==> config.mk <==
export PLATFORM = ihp-sg13g2
export DESIGN_NAME = fifo_ctrl_sp
export DESIGN_NICKNAME = d
export VERILOG_FILES = /design/src/rtl/fifo_pkg.sv /design/src/rtl/fifo_out_reg.sv /design/src/rtl/fifo_ctrl_sp.sv
export SDC_FILE = /design/constraint.sdc
export NUM_CORES = 1
export LEC_CHECK = 0
export BUFFER_PORTS_ARGS = -buffer_cell sg13g2_buf_2
export CAP_MARGIN = 5
export CORE_MARGIN = 20
export CORE_UTILIZATION = 53
export DETAILED_ROUTE_END_ITERATION = 16
export PLACE_DENSITY = 0.95
export SLEW_MARGIN = 5
export SYNTH_ARGS = -nofsm -noshare
export SYNTH_HDL_FRONTEND = slang
export SYNTH_SLANG_ARGS = --single-unit
==> constraint.sdc <==
create_clock -name clk -period 1.9 [get_ports clk]
set_input_delay 0.095 -clock clk [delete_from_list [all_inputs] [get_ports clk]]
set_output_delay 0.095 -clock clk [all_outputs]
set_load 0.05 [all_outputs]
==> src/rtl/fifo_pkg.sv <==
// ============================================================================
// Module      : fifo_pkg
// Description : Shared pointer helpers and types for the single-port FIFO
//               controller.
// Revision    : 1.0
// ============================================================================
`default_nettype none

package fifo_pkg;

    localparam int c_MAX_AW = 16;

    // Pointer layout: wrap bit above the RAM address.
    typedef struct packed {
        logic                wrap;
        logic [c_MAX_AW-1:0] addr;
    } fifo_ptr_t;

    function automatic int f_ptr_width(input int depth);
        return $clog2(depth) + 1;
    endfunction

    // Modular pointer distance; only the low ptr_w bits are meaningful.
    function automatic logic [31:0] f_occupancy(
        input logic [31:0] wr_ptr,
        input logic [31:0] rd_ptr,
        input int          ptr_w
    );
        logic [31:0] mask;
        mask = (32'd1 << ptr_w) - 32'd1;
        return (wr_ptr - rd_ptr) & mask;
    endfunction

endpackage

`default_nettype wire

==> src/rtl/fifo_out_reg.sv <==
// ============================================================================
// Module      : fifo_out_reg
// Description : Registered output stage; loads a word from the async-read RAM
//               whenever the stage is free or being drained.
// Revision    : 1.0
// ============================================================================
`default_nettype none

module fifo_out_reg
    import fifo_pkg::*;
#(
    parameter int DATA_WIDTH = 8
) (
    input  logic                  clk,
    input  logic                  rst,
    input  logic                  i_flush,
    input  logic                  i_empty,
    input  logic [DATA_WIDTH-1:0] i_ram_data,
    input  logic                  i_ready,
    output logic                  o_load,
    output logic                  o_valid,
    output logic [DATA_WIDTH-1:0] o_data
);

    logic                  r_valid_q;
    logic                  w_valid_d;
    logic [DATA_WIDTH-1:0] r_data_q;
    logic [DATA_WIDTH-1:0] w_data_d;
    logic                  w_load;

    assign w_load = ~i_empty & (~r_valid_q | i_ready) & ~i_flush & ~rst;

    always_comb begin
        w_valid_d = r_valid_q;
        w_data_d  = r_data_q;
        if (i_flush) begin
            w_valid_d = 1'b0;
        end else if (w_load) begin
            w_valid_d = 1'b1;
            w_data_d  = i_ram_data;
        end else if (r_valid_q && i_ready) begin
            w_valid_d = 1'b0;
        end
    end

    always_ff @(posedge clk) begin
        if (rst) begin
            r_valid_q <= 1'b0;
            r_data_q  <= '0;
        end else begin
            r_valid_q <= w_valid_d;
            r_data_q  <= w_data_d;
        end
    end

    assign o_load  = w_load;
    assign o_valid = r_valid_q;
    assign o_data  = r_data_q;

endmodule

`default_nettype wire

==> src/rtl/fifo_ctrl_sp.sv <==
// ============================================================================
// Module      : fifo_ctrl_sp
// Description : FIFO controller for an external async-read / sync-write RAM;
//               owns pointers, occupancy, full/empty and flush.
// Revision    : 1.0
// ============================================================================
`default_nettype none

module fifo_ctrl_sp
    import fifo_pkg::*;
#(
    parameter  int DATA_WIDTH = 8,
    parameter  int DEPTH      = 8,
    localparam int AW         = $clog2(DEPTH)
) (
    input  logic                  clk,
    input  logic                  rst,
    input  logic                  i_flush,
    input  logic                  i_valid,
    output logic                  o_ready,
    input  logic [DATA_WIDTH-1:0] i_data,
    output logic                  o_valid,
    input  logic                  i_ready,
    output logic [DATA_WIDTH-1:0] o_data,
    output logic [AW+1:0]         o_level,
    output logic                  o_ram_wr_en,
    output logic [AW-1:0]         o_ram_wr_addr,
    output logic [DATA_WIDTH-1:0] o_ram_data,
    output logic                  o_ram_rd_en,
    output logic [AW-1:0]         o_ram_rd_addr,
    input  logic [DATA_WIDTH-1:0] i_ram_data
);

    localparam int            PW         = f_ptr_width(DEPTH);
    localparam logic [PW-1:0] c_full_occ = PW'(DEPTH);
    localparam logic [PW-1:0] c_ptr_one  = {{(PW-1){1'b0}}, 1'b1};

    logic [PW-1:0] r_wr_ptr_q;
    logic [PW-1:0] w_wr_ptr_d;
    logic [PW-1:0] r_rd_ptr_q;
    logic [PW-1:0] w_rd_ptr_d;
    logic [PW-1:0] w_occ;
    logic          w_full;
    logic          w_empty;
    logic          w_ready;
    logic          w_push;
    logic          w_load;
    logic          w_valid;

    assign w_occ   = PW'(f_occupancy(32'(r_wr_ptr_q), 32'(r_rd_ptr_q), PW));
    assign w_full  = (w_occ == c_full_occ);
    assign w_empty = (w_occ == '0);

    // Full is judged on registered occupancy; a same-cycle load frees space next cycle.
    assign w_ready = ~w_full & ~rst & ~i_flush;
    assign w_push  = i_valid & w_ready;

    always_comb begin
        w_wr_ptr_d = r_wr_ptr_q;
        w_rd_ptr_d = r_rd_ptr_q;
        if (i_flush) begin
            w_wr_ptr_d = '0;
            w_rd_ptr_d = '0;
        end else begin
            if (w_push) w_wr_ptr_d = r_wr_ptr_q + c_ptr_one;
            if (w_load) w_rd_ptr_d = r_rd_ptr_q + c_ptr_one;
        end
    end

    always_ff @(posedge clk) begin
        if (rst) begin
            r_wr_ptr_q <= '0;
            r_rd_ptr_q <= '0;
        end else begin
            r_wr_ptr_q <= w_wr_ptr_d;
            r_rd_ptr_q <= w_rd_ptr_d;
        end
    end

    fifo_out_reg #(
        .DATA_WIDTH (DATA_WIDTH)
    ) u_out_reg (
        .clk        (clk),
        .rst        (rst),
        .i_flush    (i_flush),
        .i_empty    (w_empty),
        .i_ram_data (i_ram_data),
        .i_ready    (i_ready),
        .o_load     (w_load),
        .o_valid    (w_valid),
        .o_data     (o_data)
    );

    assign o_ready       = w_ready;
    assign o_valid       = w_valid;
    assign o_level       = {1'b0, w_occ} + {{PW{1'b0}}, w_valid};
    assign o_ram_wr_en   = w_push;
    assign o_ram_wr_addr = r_wr_ptr_q[AW-1:0];
    assign o_ram_data    = i_data;
    assign o_ram_rd_en   = w_load;
    assign o_ram_rd_addr = r_rd_ptr_q[AW-1:0];

endmodule

`default_nettype wire

# After elaboration in Yosys (flattened, before gate mapping)

Index checks and enable logic that the tools add are counted.

Equal/unequal tests: 1
Shifts and indexed selects: 0
Magnitude comparators: 0
Bitwise logic cells: 12
Divide/modulo/power cells: 0
Add/sub/neg operators: 4
$mul: 0
Muxes and demuxes: 2
Reductions and logical operators: 5

Operators by type and width:

| cell                                                           | count |
|---|---|
| 4-bit by 1-bit adder with 4-bit output (second input constant) | 2 |
| 1-bit bitwise AND                                              | 6 |
| 4-bit by 1-bit adder with 5-bit output                         | 1 |
| 1-bit inverter                                                 | 5 |
| 4-bit == test (second input constant)                          | 1 |
| 4-bit logical NOT                                              | 1 |
| 4-bit subtractor                                               | 1 |
| 1-bit 2-to-1 mux                                               | 2 |
| 2-bit AND reduction                                            | 1 |
| 2-bit nonzero test                                             | 1 |
| 2-bit OR reduction                                             | 1 |
| 1-bit logical AND                                              | 1 |
| 1-bit bitwise OR                                               | 1 |

Bits in latches: 0
Word-level logic and storage cells: 28
Memories kept: 0
Bits in registers: 17
ROM bits: 0
Input port bits: 21
Output and inout port bits: 31
RAM bits: 0

# Depth between registers and ports, before layout

Gate-level depths: netlist of run 1.

Depth in word-level cells: 7
Mapped depth: 7

# Hierarchy

Synthesis of run 1 repeated with hierarchy kept, for this count alone.

Cells, all modules: 130
Area total of the unflattened synthesis: 2133.7 µm²

By module, submodules not included:

| module       | sequential area each (µm²) | area each (µm²) | times used | cells an instance |
|---|---|---|---|---|
| fifo_ctrl_sp | 391.9                      | 1382.6          | 1          | 97 |
| fifo_out_reg | 440.9                      | 751.2           | 1          | 33 |

# Least setup slack after synthesis of run 1

Ideal clock, no wire load.

Path type: register to output
Start: reg r_rd_ptr_q[1]
End: out o_level[4]
Stages on the path, launching flop included: 4
Data required time: 1.805 ns
Setup slack: 0.584 ns
Data arrival time: 1.221 ns
Cells stage by stage: dfrbpq_1 > xor2_1 > mux2_1 > nor3_1

Cells in the longest elaborated chain, start to end: 2

RTL lines:

| item                                   | RTL line           | RTL |
|---|---|---|
| start, declared                        | fifo_ctrl_sp.sv:40 | `logic [PW-1:0] r_rd_ptr_q;` |
| start signal, assigned                 | fifo_ctrl_sp.sv:76 | `r_rd_ptr_q <= w_rd_ptr_d;` |
| 4-bit subtractor                       | fifo_pkg.sv:31     | `return (wr_ptr - rd_ptr) & mask;` |
| 4-bit by 1-bit adder with 5-bit output | fifo_ctrl_sp.sv:96 | `assign o_level = {1'b0, w_occ} + {{PW{1'b0}}, w_valid};` |
| end, declared                          | fifo_ctrl_sp.sv:25 | `output logic [AW+1:0] o_level,` |

No other way between the ends.

# Final worst setup path of run 1

Start: reg r_wr_ptr_q[1]
End: out o_ram_rd_en

Cells in the longest elaborated chain, start to end: 6

RTL lines:

| item                            | RTL line           | RTL |
|---|---|---|
| start, declared                 | fifo_ctrl_sp.sv:38 | `logic [PW-1:0] r_wr_ptr_q;` |
| start signal, assigned          | fifo_ctrl_sp.sv:75 | `r_wr_ptr_q <= w_wr_ptr_d;` |
| 4-bit subtractor                | fifo_pkg.sv:31     |  |
| 4-bit logical NOT               | fifo_ctrl_sp.sv:52 | `assign w_empty = (w_occ == '0);` |
| 1-bit inverter                  | fifo_out_reg.sv:31 | `assign w_load = ~i_empty & (~r_valid_q \| i_ready) & ~i_flush & ~rst;` |
| 1-bit bitwise AND (3 in series) | fifo_out_reg.sv:31 |  |
| end, declared                   | fifo_ctrl_sp.sv:29 | `output logic o_ram_rd_en,` |

No other way between the ends.

==> results of run 1 <==
## synthesized netlist by cell type (all sizes together), types with 3 or more instances
library cell | number | area, um2
xor2 | 11 | 160
nand4 | 3 | 32.7
nor2 | 13 | 98.0
nand3b | 4 | 50.8
a21oi | 7 | 63.5
dfrbpq | 17 | 833
nand2b | 6 | 54.4
buf | 20 | 209
nor2b | 13 | 118
o21ai | 3 | 27.2
xnor2 | 6 | 87.1
mux2 | 10 | 181
## metal layers
| layer | track usage [%] | wire length (um) |
|---|---|---|
| Metal5 | 0 | 0 |
| Metal3 | 6.94 | 1500 |
| Metal4 | 0.230 | 60 |
| Metal2 | 16.4 | 2510 |
## sequential cells by signal (all words and copies together), names as in the netlist
register           cells
u_out_reg.o_data       8
r_rd_ptr_q             4
r_wr_ptr_q             4
u_out_reg.o_valid      1
## final cells by class
| cell class | instances | area, um2 | area share, % |
|---|---|---|---|
| repair buffers | 40 | 354 | 14.9 |
| clock inverters | 3 | 16.3 | 0.686 |
| flip-flops and latches | 17 | 833 | 35.0 |
| inverters | 1 | 5.44 | 0.229 |
| multi-input cells | 88 | 1000 | 42.1 |
| clock buffers | 5 | 45.4 | 1.91 |
| tie cells | 17 | 123 | 5.18 |
## through the flow
stage / util (%) / power [mW] / cell area [um2]
finish: 67.8 / 0.761 / 2380
global route: 67.8 / 0.785 / 2380
CTS: 67.8 / 0.765 / 2380
detailed placement: 66.0 / 0.630 / 2320
global placement: 66.0 / 0.626 / 2320
floorplan: - / 0.618 / 2170
## power groups by stage
stage	Combinational [mW]	Clock, mW	Sequential, mW
finish	0.119	0.139	0.504
global route	0.127	0.155	0.504
CTS	0.119	0.142	0.504
detailed placement	0.119	0	0.512
global placement	0.115	0	0.511
floorplan	0.0948	0	0.524
## final timing paths
path / from / endpoint / slack (ns)
max reg2reg: r_wr_ptr_q[1] / u_out_reg.o_data[3] / 0.38
max: r_wr_ptr_q[1] / o_ram_rd_en / 0.22
min reg2reg: r_wr_ptr_q[3] / r_wr_ptr_q[3] / 0.38
min: i_ram_data[6] / u_out_reg.o_data[6] / 0.1
## critical path, stage by stage (launching register included)
cell      delay (ns)
dfrbpq_1        0.29
xor2_1          0.29
nor4_2          0.13
nand2b_1        0.15
nor2_2          0.11
buf_1           0.22
buf_2           0.21
## cells by family after synthesis
family / Yosys count / share of synthesized area, %
AND/OR/NAND/NOR: 50 / 23.0
buffers and inverters: 21 / 10.4
XOR/XNOR: 17 / 12.0
flip-flops: 17 / 40.5
AO/OA/AOI/OAI: 11 / 4.94
multiplexers: 10 / 8.82
other: 1 / 0.353
==> summary.md, run 1 <==
| Metric | Value |
|---|---|
| Outcome | completed |
| Top-level port count | 52 |
| Pin count of the biggest net entering global routing | 9 |
| Total global routing track utilization | around 5.6% |
| Pins over their fanout limit | 0 |
| Cell row count | 15 |
| Most frequent cells in the layout | 40 x buf_2, 17 x dfrbpq_1, 17 x tiehi |
| Most common cell after layout, fill and taps aside | buf_2 |
| Die Span X | 102 um |
| Maximum fanout along the worst path | 8 |
| Iteration count of the initial detailed-routing pass | 4 |
| Hold Violations, Final | 0 |
| Sequential Power Share | 66.2% |
| Vias in the first global route | 914 |
| Port Buffers | 35 |
| Required @ worst endpoint | about 1.8 ns |
| Sequential area share after synthesis | about two fifths |
| Root Buffer Master | buf_2 |
| Final estimated routing congestion in global placement | 0.530 |
| DP Cell Count | 163 |
| Final setup viols | 0 |
| Cells after synthesis | 127 |
| ANT cells | 0 |
| Min Hold Slack | a little under 0.1 ns |
| Worst-margin pin slew | roughly 0.35 ns |
| Hold Path Cell Cnt | 2 |
| Fin. max-slew vios | 0 |
| Pre-CTS setup slack | about 0.44 ns |
| Synth-to-Final Area Change | 15.7% |
| Post-cts hold buffer count | 0 |
| Critical setup path kind | reg -> out |
| Post-CTS setup buffers | 0 |
| Final critical-path setup slack | between 0.2 and 0.25 ns |
| Post-synthesis area per instance | 16.2 um2 |
| Clock Power Share | 18.2% |
| DRC viols | 0 |
| Time the worst path needs with I/O delays and setup | between 1.5 and 2 ns |
| Tapcell count | 0 |
| Final Skew | about 0.0056 ns |
| Number of synthesis warnings | 1 |
| Worst reg-to-reg path cell count | 6 |
| Headroom to the max-slew limit | 86.1% |
| Net switching power | ~0.16 mW |
| Type of origin of the critical path | flop |
| Power Dens Cells | between 300 and 400 nW/um2 |
| Final setup TNS | 0 ns |
| Maximum VDD drop | ~2.2 mV |
| Average vias per placed instance | between 5 and 6 |
| Total die area | roughly 10000 um2 |
| Placeable core area | approximately 3500 um2 |
| Flip-flop and latch count after synthesis | 17 |
| Crit end category | output port |
| Dominant register cell in the synthesized netlist | dfrbpq_1 |
| Fraction of layout instances using a drive strength above 1 | a little over a quarter |
| Clk sinks | 17 |
| Maximum level of the CTS H-tree | 2 |
| Internal power contribution | approximately 0.60 mW |
| Static leakage power | 82.8 nW |
| Post-route fraction of the period consumed by the critical path | between 80% and 90% |
| Via count of the routed design | between 900 and 1k |
| Clk slew on worst S/H paths | 0.06 ns |
| Setup repair after global routing missed its margin | no |
| Combinational group share of total power | 15.6% |
| Number of clock buffers inserted by TritonCTS | 5 |
| Max-cap violations | 0 |
| Quantity of gates resized following cts | 0 |
| Number of fillers in the final layout | between 150 and 200 |
| Switching Share | 21.3% |
| Post-detailed-route wirelength per cell | around 24 um |
| Routed wire length | between 4000 and 5000 um |
| Distinct cell type count after synthesis | 25 |
| Final Non-Filler Cells | about 170 |
| Placed wire-length estimate | ~3300 um |
| Hold Crit Class | in -> reg |
| Wire length of the first global-routing pass | around 6200 um |
| TritonCTS clock tree | done |
| Max clock buf depth | 2 |
| Die H | about 100 um |
| Grt ovf | 0 |
| Insertion delay to the later sink of the worst-skew pair | between 0.15 and 0.2 ns |
| FMAX | around 600 MHz |
| Net count of the finished layout | between 150 and 200 |
| Initial antenna violation count | 0 |
| Detailed Route Iter0 Violations | 62 |
| Netlist area before placement | between 2000 and 2500 um2 |
| Initial Utilization | around three fifths |
| Arrival time of the worst setup path | 1.59 ns |
| Number of nets still failing antenna checks after routing | 0 |
No activity file was read; power rests on OpenSTA's default activity.
==> inputs of run 2 (changes only) <==
--- a/config.mk
+++ b/config.mk
@@ -7,10 +7,11 @@
 export LEC_CHECK = 0
 export BUFFER_PORTS_ARGS = -buffer_cell sg13g2_buf_2
 export CAP_MARGIN = 5
+export CORE_ASPECT_RATIO = 0.9
 export CORE_MARGIN = 20
-export CORE_UTILIZATION = 53
+export CORE_UTILIZATION = 30
 export DETAILED_ROUTE_END_ITERATION = 16
-export PLACE_DENSITY = 0.95
+export PLACE_DENSITY = 0.64
 export SLEW_MARGIN = 5
 export SYNTH_ARGS = -nofsm -noshare
 export SYNTH_HDL_FRONTEND = slang
==> run 2 against run 1 <==
  * Fmax increased by 6.3%
  * Non-clock buffer count stayed put
  * Register-to-register slack improved by 0.10 ns
  * First-iteration DRC count decreased by 29%
  * Critical path type unchanged
  * Largest power group unchanged
==> summary.md, run 2 (synthesized netlist as in run 1, its figures left out) <==
| Metric | Value |
|---|---|
| Vias in the first global route | 916 (was 914) |
| Most frequent cells in the layout | 35 x buf_2, 17 x dfrbpq_1, 17 x tiehi (was 40 x buf_2, 17 x dfrbpq_1, 17 x tiehi) |
| Routed wire length | 3830 um (was 4070 um) |
| Net count of the finished layout | 191 (unchanged) |
| Flip-flop count of the largest register after layout | 8 (unchanged) |
| Post-cts hold buffer count | 0 (unchanged) |
| Top Family by Delay on Critical Path | buffers and inverters (unchanged) |
| Insertion delay to the later sink of the worst-skew pair | 0.19 ns (about the same) |
| Required @ worst endpoint | 1.80 ns (about the same) |
| Setup repair after global routing missed its margin | no (unchanged) |
| Routing usage on Metal2 | 7.98% (was 16.4%) |
| Crit path cell chain | xor2_1 > nor4_2 > nand2b_1 > nor2_2 > buf_1 > buf_2 (unchanged) |
| Fin. max-slew vios | 0 (unchanged) |
| Pin count of the biggest net entering global routing | 9 (unchanged) |
| Headroom to the max-slew limit | 84.5% (was 86.1%) |
| Final Skew | 0.00195 ns (was 0.00561 ns) |
| Routed length on Metal3 | 2070 um (was 1500 um) |
| Combinational group share of total power | 14.4% (was 15.6%) |
| Fraction of layout instances using a drive strength above 1 | 26.3% (unchanged) |
| Tapcell count | 0 (unchanged) |
| Critical setup path kind | reg -> out (unchanged) |
| Net switching power | 0.168 mW (was 0.162 mW) |
| Internal power contribution | 0.646 mW (was 0.599 mW) |
| Hold Crit Class | in -> reg (unchanged) |
| Total global routing track utilization | 3.68% (was 5.56%) |
| Placed wire-length estimate | 3120 um (was 3280 um) |
| Quantity of gates resized following cts | 0 (unchanged) |
| Hold Violations, Final | 0 (unchanged) |
| Initial antenna violation count | 0 (unchanged) |
| Global route hottest layer | Metal2 (unchanged) |
| WP buf/inv | 2 (unchanged) |
| Sequential Power Share | 62.2% (was 66.2%) |
| Switching Share | 20.7% (was 21.3%) |
| Maximum fanout along the worst path | 8 (unchanged) |
| Critical Path Slowest Stage Cell | xor2_1 (was dfrbpq_1) |
| FMAX | 631 MHz (was 594 MHz) |
| Crit end category | output port (unchanged) |
| Final estimated routing congestion in global placement | 0.564 (was 0.530) |
| Clock Power Share | 23.4% (was 18.2%) |
| Wire length on Metal4 | 9 um (was 60 um) |
| Placeable core area | 6570 um2 (was 3510 um2) |
| Type of origin of the critical path | flop (unchanged) |
| Maximum VDD drop | 1.05 mV (was 2.17 mV) |
| Port Buffers | 35 (unchanged) |
| Max-cap violations | 0 (unchanged) |
| DRC viols | 0 (unchanged) |
| Outcome | completed (unchanged) |
| TritonCTS clock tree | done (unchanged) |
| Final design instance area without fill | 2410 um2 (was 2380 um2) |
| Die H | 119 um (was 102 um) |
| Number of clock buffers inserted by TritonCTS | 5 (unchanged) |
| Static leakage power | 270 nW (was 82.8 nW) |
| Max clock buf depth | 2 (unchanged) |
| Metal4 usage | 0.0628% (was 0.230%) |
| Clk slew on worst S/H paths | 0.04 ns (was 0.06 ns) |
| Maximum level of the CTS H-tree | 2 (unchanged) |
| Clk sinks | 17 (unchanged) |
| Top-level port count | 52 (unchanged) |
| Post-CTS setup buffers | 0 (unchanged) |
| Final setup TNS | 0 ns (unchanged) |
| Synth-to-Final Area Change | 17.0% (was 15.7%) |
| Wire length of the first global-routing pass | 5860 um (was 6250 um) |
| Via count of the routed design | 861 (was 920) |
| Power Dens Cells | 338 nW/um2 (was 320 nW/um2) |
| Pins over their fanout limit | 0 (unchanged) |
| Final setup viols | 0 (unchanged) |
| Initial Utilization | 31.3% (was 58.6%) |
| Iteration count of the initial detailed-routing pass | 4 (unchanged) |
| Placed Area | 2320 um2 (unchanged) |
| Global routing Metal3 resource utilization | 6.81% (was 6.94%) |
| Arrival time of the worst setup path | 1.49 ns (was 1.59 ns) |
| Worst Min Path Start | i_ram_data[6] (unchanged) |
| Most common cell after layout, fill and taps aside | buf_2 (unchanged) |
| Grt ovf | 0 (unchanged) |
| ANT cells | 0 (unchanged) |
| Root Buffer Master | buf_4 (was buf_2) |
| Worst reg2reg path startpoint | r_rd_ptr_q[1] (was r_wr_ptr_q[1]) |
| Post-route fraction of the period consumed by the critical path | 83.4% (was 88.6%) |
| Post-detailed-route wirelength per cell | 22.4 um (was 23.8 um) |
| Time the worst path needs with I/O delays and setup | 1.58 ns (was 1.68 ns) |
| Routed Metal2 length | 1750 um (was 2510 um) |
| Cell row count | 20 (was 15) |
| Worst-margin pin slew | 0.389 ns (was 0.349 ns) |
| Total die area | 15100 um2 (was 10500 um2) |
| Worst path max stage delay | 0.28 ns (was 0.29 ns) |
| Average vias per placed instance | 5.04 (was 5.38) |
| Detailed Route Iter0 Violations | 44 (was 62) |
| Die Span X | 127 um (was 102 um) |
| Worst setup startpoint | r_rd_ptr_q[1] (was r_wr_ptr_q[1]) |
| Number of nets still failing antenna checks after routing | 0 (unchanged) |
## run 2: cell count changes in the layout (fill, tap and decap cells not counted)
cell,before,now
buf_2,40,35
buf_4,0,5
## run 2: worst paths after layout
kind / to / slack (ns) / cells after the start
setup / recovery: o_ram_rd_en / 0.32 / 6
hold / removal: u_out_reg.o_data[6] / 0.1 / 2
setup reg to reg: u_out_reg.o_data[4] / 0.48 / 6
hold reg to reg: r_wr_ptr_q[3] / 0.36 / 2
## run 2: stage by stage
| stage | hold slack, ns | cells | setup slack (ns) | util (%) | total power, mW |
|---|---|---|---|---|---|
| CTS | 0.0900 | 171 | 0.308 | 36.7 | 0.821 |
| floorplan | 0.224 | 143 | 0.584 | - | 0.618 |
| global placement | 0.190 | 163 | 0.504 | 35.3 | 0.629 |
| detailed placement | 0.190 | 163 | 0.503 | 35.3 | 0.629 |
| global route | 0.0802 | 171 | 0.183 | 36.7 | 0.848 |
| finish | 0.0968 | 171 | 0.316 | 36.7 | 0.814 |
## run 2: layout make-up
type / count / area (um2)
sequential: 17 / 833
timing repair buffer: 40 / 354
fill: 431 / 4160
multi-input combinational: 88 / 1000
clock inverter: 3 / 16.3
tie: 17 / 123
inverter: 1 / 5.44
clock buffer: 5 / 72.6
## run 2: power by group through the flow
stage	combinational, mW	sequential (mW)	clock (mW)
after floorplan	0.0948	0.524	0
after global placement	0.117	0.512	0
after detailed placement	0.118	0.512	0
after CTS	0.118	0.506	0.197
after global routing	0.126	0.506	0.216
final	0.117	0.506	0.190
## run 2: layer usage
metal / up-vias / share of wire, %
Metal3: 8 / 54
Metal1: 489 / -
Metal2: 364 / 46
Metal4: 0 / 0.24
Metal5: - / 0
==> inputs of run 3 (changes only) <==
--- a/config.mk
+++ b/config.mk
@@ -11,7 +11,7 @@
 export CORE_MARGIN = 20
 export CORE_UTILIZATION = 30
 export DETAILED_ROUTE_END_ITERATION = 16
-export PLACE_DENSITY = 0.64
+export PLACE_DENSITY = 0.66
 export SLEW_MARGIN = 5
 export SYNTH_ARGS = -nofsm -noshare
 export SYNTH_HDL_FRONTEND = slang
==> constraint.sdc (replaced) <==
create_clock -name clk -period 1.4 [get_ports clk]
set_input_delay 0.07 -clock clk [delete_from_list [all_inputs] [get_ports clk]]
set_output_delay 0.07 -clock clk [all_outputs]
set_load 0.05 [all_outputs]
==> run 3 against run 2 <==
  * Global-route usage fell by 0.12 points
  * Hold slack got worse by 0.018 ns
  * First-iteration DRC count decreased by 52%
  * Critical endpoint is now o_level[3]
  * Combinational power rose by 42%
  * Critical path depth rose by 1
  * Sequential share of layout area decreased by 1.3 points
  * Routed wire length about the same
  * Utilization is 1.4 points higher
  * Largest power group unchanged
==> summary.md, run 3 (synthesized netlist as in run 1, its figures left out) <==
| Metric | Value |
|---|---|
| Initial antenna violation count | 0 (unchanged) |
| Clk sinks | 17 (unchanged) |
| Fraction of layout instances using a drive strength above 1 | 28.3% (was 26.3%) |
| Grt ovf | 0 (unchanged) |
| Port Buffers | 35 (unchanged) |
| Number of fillers in the final layout | 424 (was 431) |
| WP buf/inv | 2 (unchanged) |
| Max-cap violations | 0 (unchanged) |
| Flip-flop count of the largest register after layout | 8 (unchanged) |
| Clk slew on worst S/H paths | 0.04 ns (about the same) |
| Number of clock buffers inserted by TritonCTS | 5 (unchanged) |
| Placeable core area | 6570 um2 (unchanged) |
| Vias in the first global route | 915 (was 916) |
| Most frequent cells in the layout | 38 x buf_2, 17 x dfrbpq_1, 17 x tiehi (was 35 x buf_2, 17 x dfrbpq_1, 17 x tiehi) |
| Worst-margin pin slew | 0.243 ns (was 0.389 ns) |
| Critical Path Slowest Stage Cell | dfrbpq_1 (was xor2_1) |
| Critical setup path kind | reg -> out (unchanged) |
| Worst path depth | 7 (was 6) |
| Total die area | 15100 um2 (unchanged) |
| Global routing Metal3 resource utilization | 5.21% (was 6.81%) |
| CP Capture Point | o_level[3] (was o_ram_rd_en) |
| Final design instance area without fill | 2500 um2 (was 2410 um2) |
| Placed Area | 2380 um2 (was 2320 um2) |
| Arrival time of the worst setup path | 1.21 ns (was 1.49 ns) |
| Wire length of the first global-routing pass | 5900 um (was 5860 um) |
| Worst setup startpoint | r_rd_ptr_q[0] (was r_rd_ptr_q[1]) |
| ANT cells | 0 (unchanged) |
| Power Dens Cells | 441 nW/um2 (was 338 nW/um2) |
| Type of origin of the critical path | flop (unchanged) |
| Crit path cell chain | buf_2 > nand3b_1 > mux2_1 > nand2b_1 > a22oi_1 > xnor2_1 > buf_2 (was xor2_1 > nor4_2 > nand2b_1 > nor2_2 > buf_1 > buf_2) |
| Top-level port count | 52 (unchanged) |
| Iteration count of the initial detailed-routing pass | 4 (unchanged) |
| Root Buffer Master | buf_4 (unchanged) |
| TritonCTS clock tree | done (unchanged) |
| Net count of the finished layout | 200 (was 191) |
| Worst reg2reg path startpoint | r_rd_ptr_q[2] (was r_rd_ptr_q[1]) |
| Hold Violations, Final | 0 (unchanged) |
| Routed Metal2 length | 2290 um (was 1750 um) |
| Maximum level of the CTS H-tree | 2 (unchanged) |
| Die H | 119 um (unchanged) |
| Outcome | completed (unchanged) |
| Final estimated routing congestion in global placement | 0.463 (was 0.564) |
| Post-route fraction of the period consumed by the critical path | 91.6% |
| Total global routing track utilization | 3.57% (was 3.68%) |
| Setup repair after global routing missed its margin | no (unchanged) |
| Die Span X | 127 um (unchanged) |
| Insertion delay to the later sink of the worst-skew pair | 0.18 ns (was 0.19 ns) |
| Cell row count | 20 (unchanged) |
| DRC viols | 0 (unchanged) |
| Number of nets still failing antenna checks after routing | 0 (unchanged) |
| Wire length on Metal4 | 29 um (was 9 um) |
| Static leakage power | 266 nW (was 270 nW) |
| Maximum fanout along the worst path | 7 (was 8) |
| Critical path's most frequent cell | buf_2 |
| Hold Crit Class | in -> reg (unchanged) |
| Final Skew | 0.00419 ns (was 0.00195 ns) |
| Worst reg-to-reg path cell count | 6 (unchanged) |
| Headroom to the max-slew limit | 90.3% (was 84.5%) |
| Routed length on Metal3 | 1510 um (was 2070 um) |
| Power, Total | 1.10 mW (was 0.814 mW) |
| Global route hottest layer | Metal2 (unchanged) |
| Maximum VDD drop | 1.60 mV (was 1.05 mV) |
| Final setup viols | 0 (unchanged) |
| Time the worst path needs with I/O delays and setup | 1.28 ns |
| Via count of the routed design | 887 (was 861) |
| Top Family by Delay on Critical Path | buffers and inverters (unchanged) |
| Initial Utilization | 31.3% (unchanged) |
| Min Hold Slack | 0.0784 ns (was 0.0968 ns) |
| Post-detailed-route wirelength per cell | 21.3 um (was 22.4 um) |
| Crit end category | output port (unchanged) |
| Worst path max stage delay | 0.26 ns (was 0.28 ns) |
| Final setup TNS | 0 ns (unchanged) |
| Critical R2R Capture | u_out_reg.o_data[6] (was u_out_reg.o_data[4]) |
| Tapcell count | 0 (unchanged) |
| Area used by multi-input combinational logic | 1020 um2 (was 1000 um2) |
| Detailed Route Iter0 Violations | 21 (was 44) |
| Placed wire-length estimate | 3190 um (was 3120 um) |
| Most common cell after layout, fill and taps aside | buf_2 (unchanged) |
| Routed wire length | 3830 um (about the same) |
| Setup slack, reg-to-reg | 0.15 ns (was 0.48 ns) |
| Synth-to-Final Area Change | 21.6% (was 17.0%) |
| Metal4 usage | 0% (was 0.0628%) |
| Pin count of the biggest net entering global routing | 9 (unchanged) |
| Fin. max-slew vios | 0 (unchanged) |
| Storage element area | 833 um2 (unchanged) |
| Required @ worst endpoint | 1.33 ns (was 1.80 ns) |
| Max clock buf depth | 2 (unchanged) |
| Average vias per placed instance | 4.93 (was 5.04) |
| Routing usage on Metal2 | 9.61% (was 7.98%) |
| Pins over their fanout limit | 0 (unchanged) |
| FMAX | 780 MHz |
==> run 3: metrics by stage <==
step | instances | utilization [%] | setup slack [ns]
after global routing | 180 | 38.1 | 0.00689
after detailed placement | 171 | 36.2 | 0.166
final | 180 | 38.1 | 0.117
after floorplan | 143 | - | 0.109
after CTS | 179 | 37.7 | 0.0405
after global placement | 171 | 36.2 | 0.187
==> run 3: layout make-up <==
class,instances,share of cell area [%]
flip-flops and latches,17,33.3
multi-input cells,88,40.8
repair buffers,49,17.3
clock inverters,3,0.653
tie cells,17,4.93
inverters,1,0.218
clock buffers,5,2.90
==> run 3: where the power goes <==
group	total [mW]	internal [mW]	switching (mW)
combinational	0.166	0.0651	0.101
clock	0.251	0.137	0.113
sequential	0.686	0.678	0.00854
==> run 3: worst min-delay path by stage <==
stage | slack, ns | start | to | cells after the start
after floorplan | 0.20 | i_ram_data[0] | u_out_reg.o_data[0] | 1
after global placement | 0.14 | i_data[4] | o_ram_data[4] | 0
after detailed placement | 0.14 | i_data[4] | o_ram_data[4] | 0
after CTS | 0.07 | i_ram_data[4] | u_out_reg.o_data[4] | 2
after global routing | 0.07 | i_ram_data[1] | u_out_reg.o_data[1] | 2
final | 0.08 | i_ram_data[4] | u_out_reg.o_data[4] | 2
==> run 3: worst register-to-register path: cells and delay by family, from the launching register on <==
kind	cells	stage delay, ns
xor+xnor	1	0.24
mux	1	0.17
flops	1	0.19
simple gates	3	0.38
buf+inv	1	0.15
==> run 3: timing repair <==
| action | in CTS | in global routing |
|---|---|---|
| hold buffers | 0 | 0 |
| setup buffers | 0 | 1 |
| setup endpoints to repair | 1 | 4 |
| pin swaps | 0 | 1 |
| resized for setup | 1 | 5 |
==> run 3: per-layer routing <==
layer   up-vias  part of all wire, %
Metal2      378                   60
Metal1      504                    -
Metal5        -                    0
Metal4        0                 0.76
Metal3        5                   39
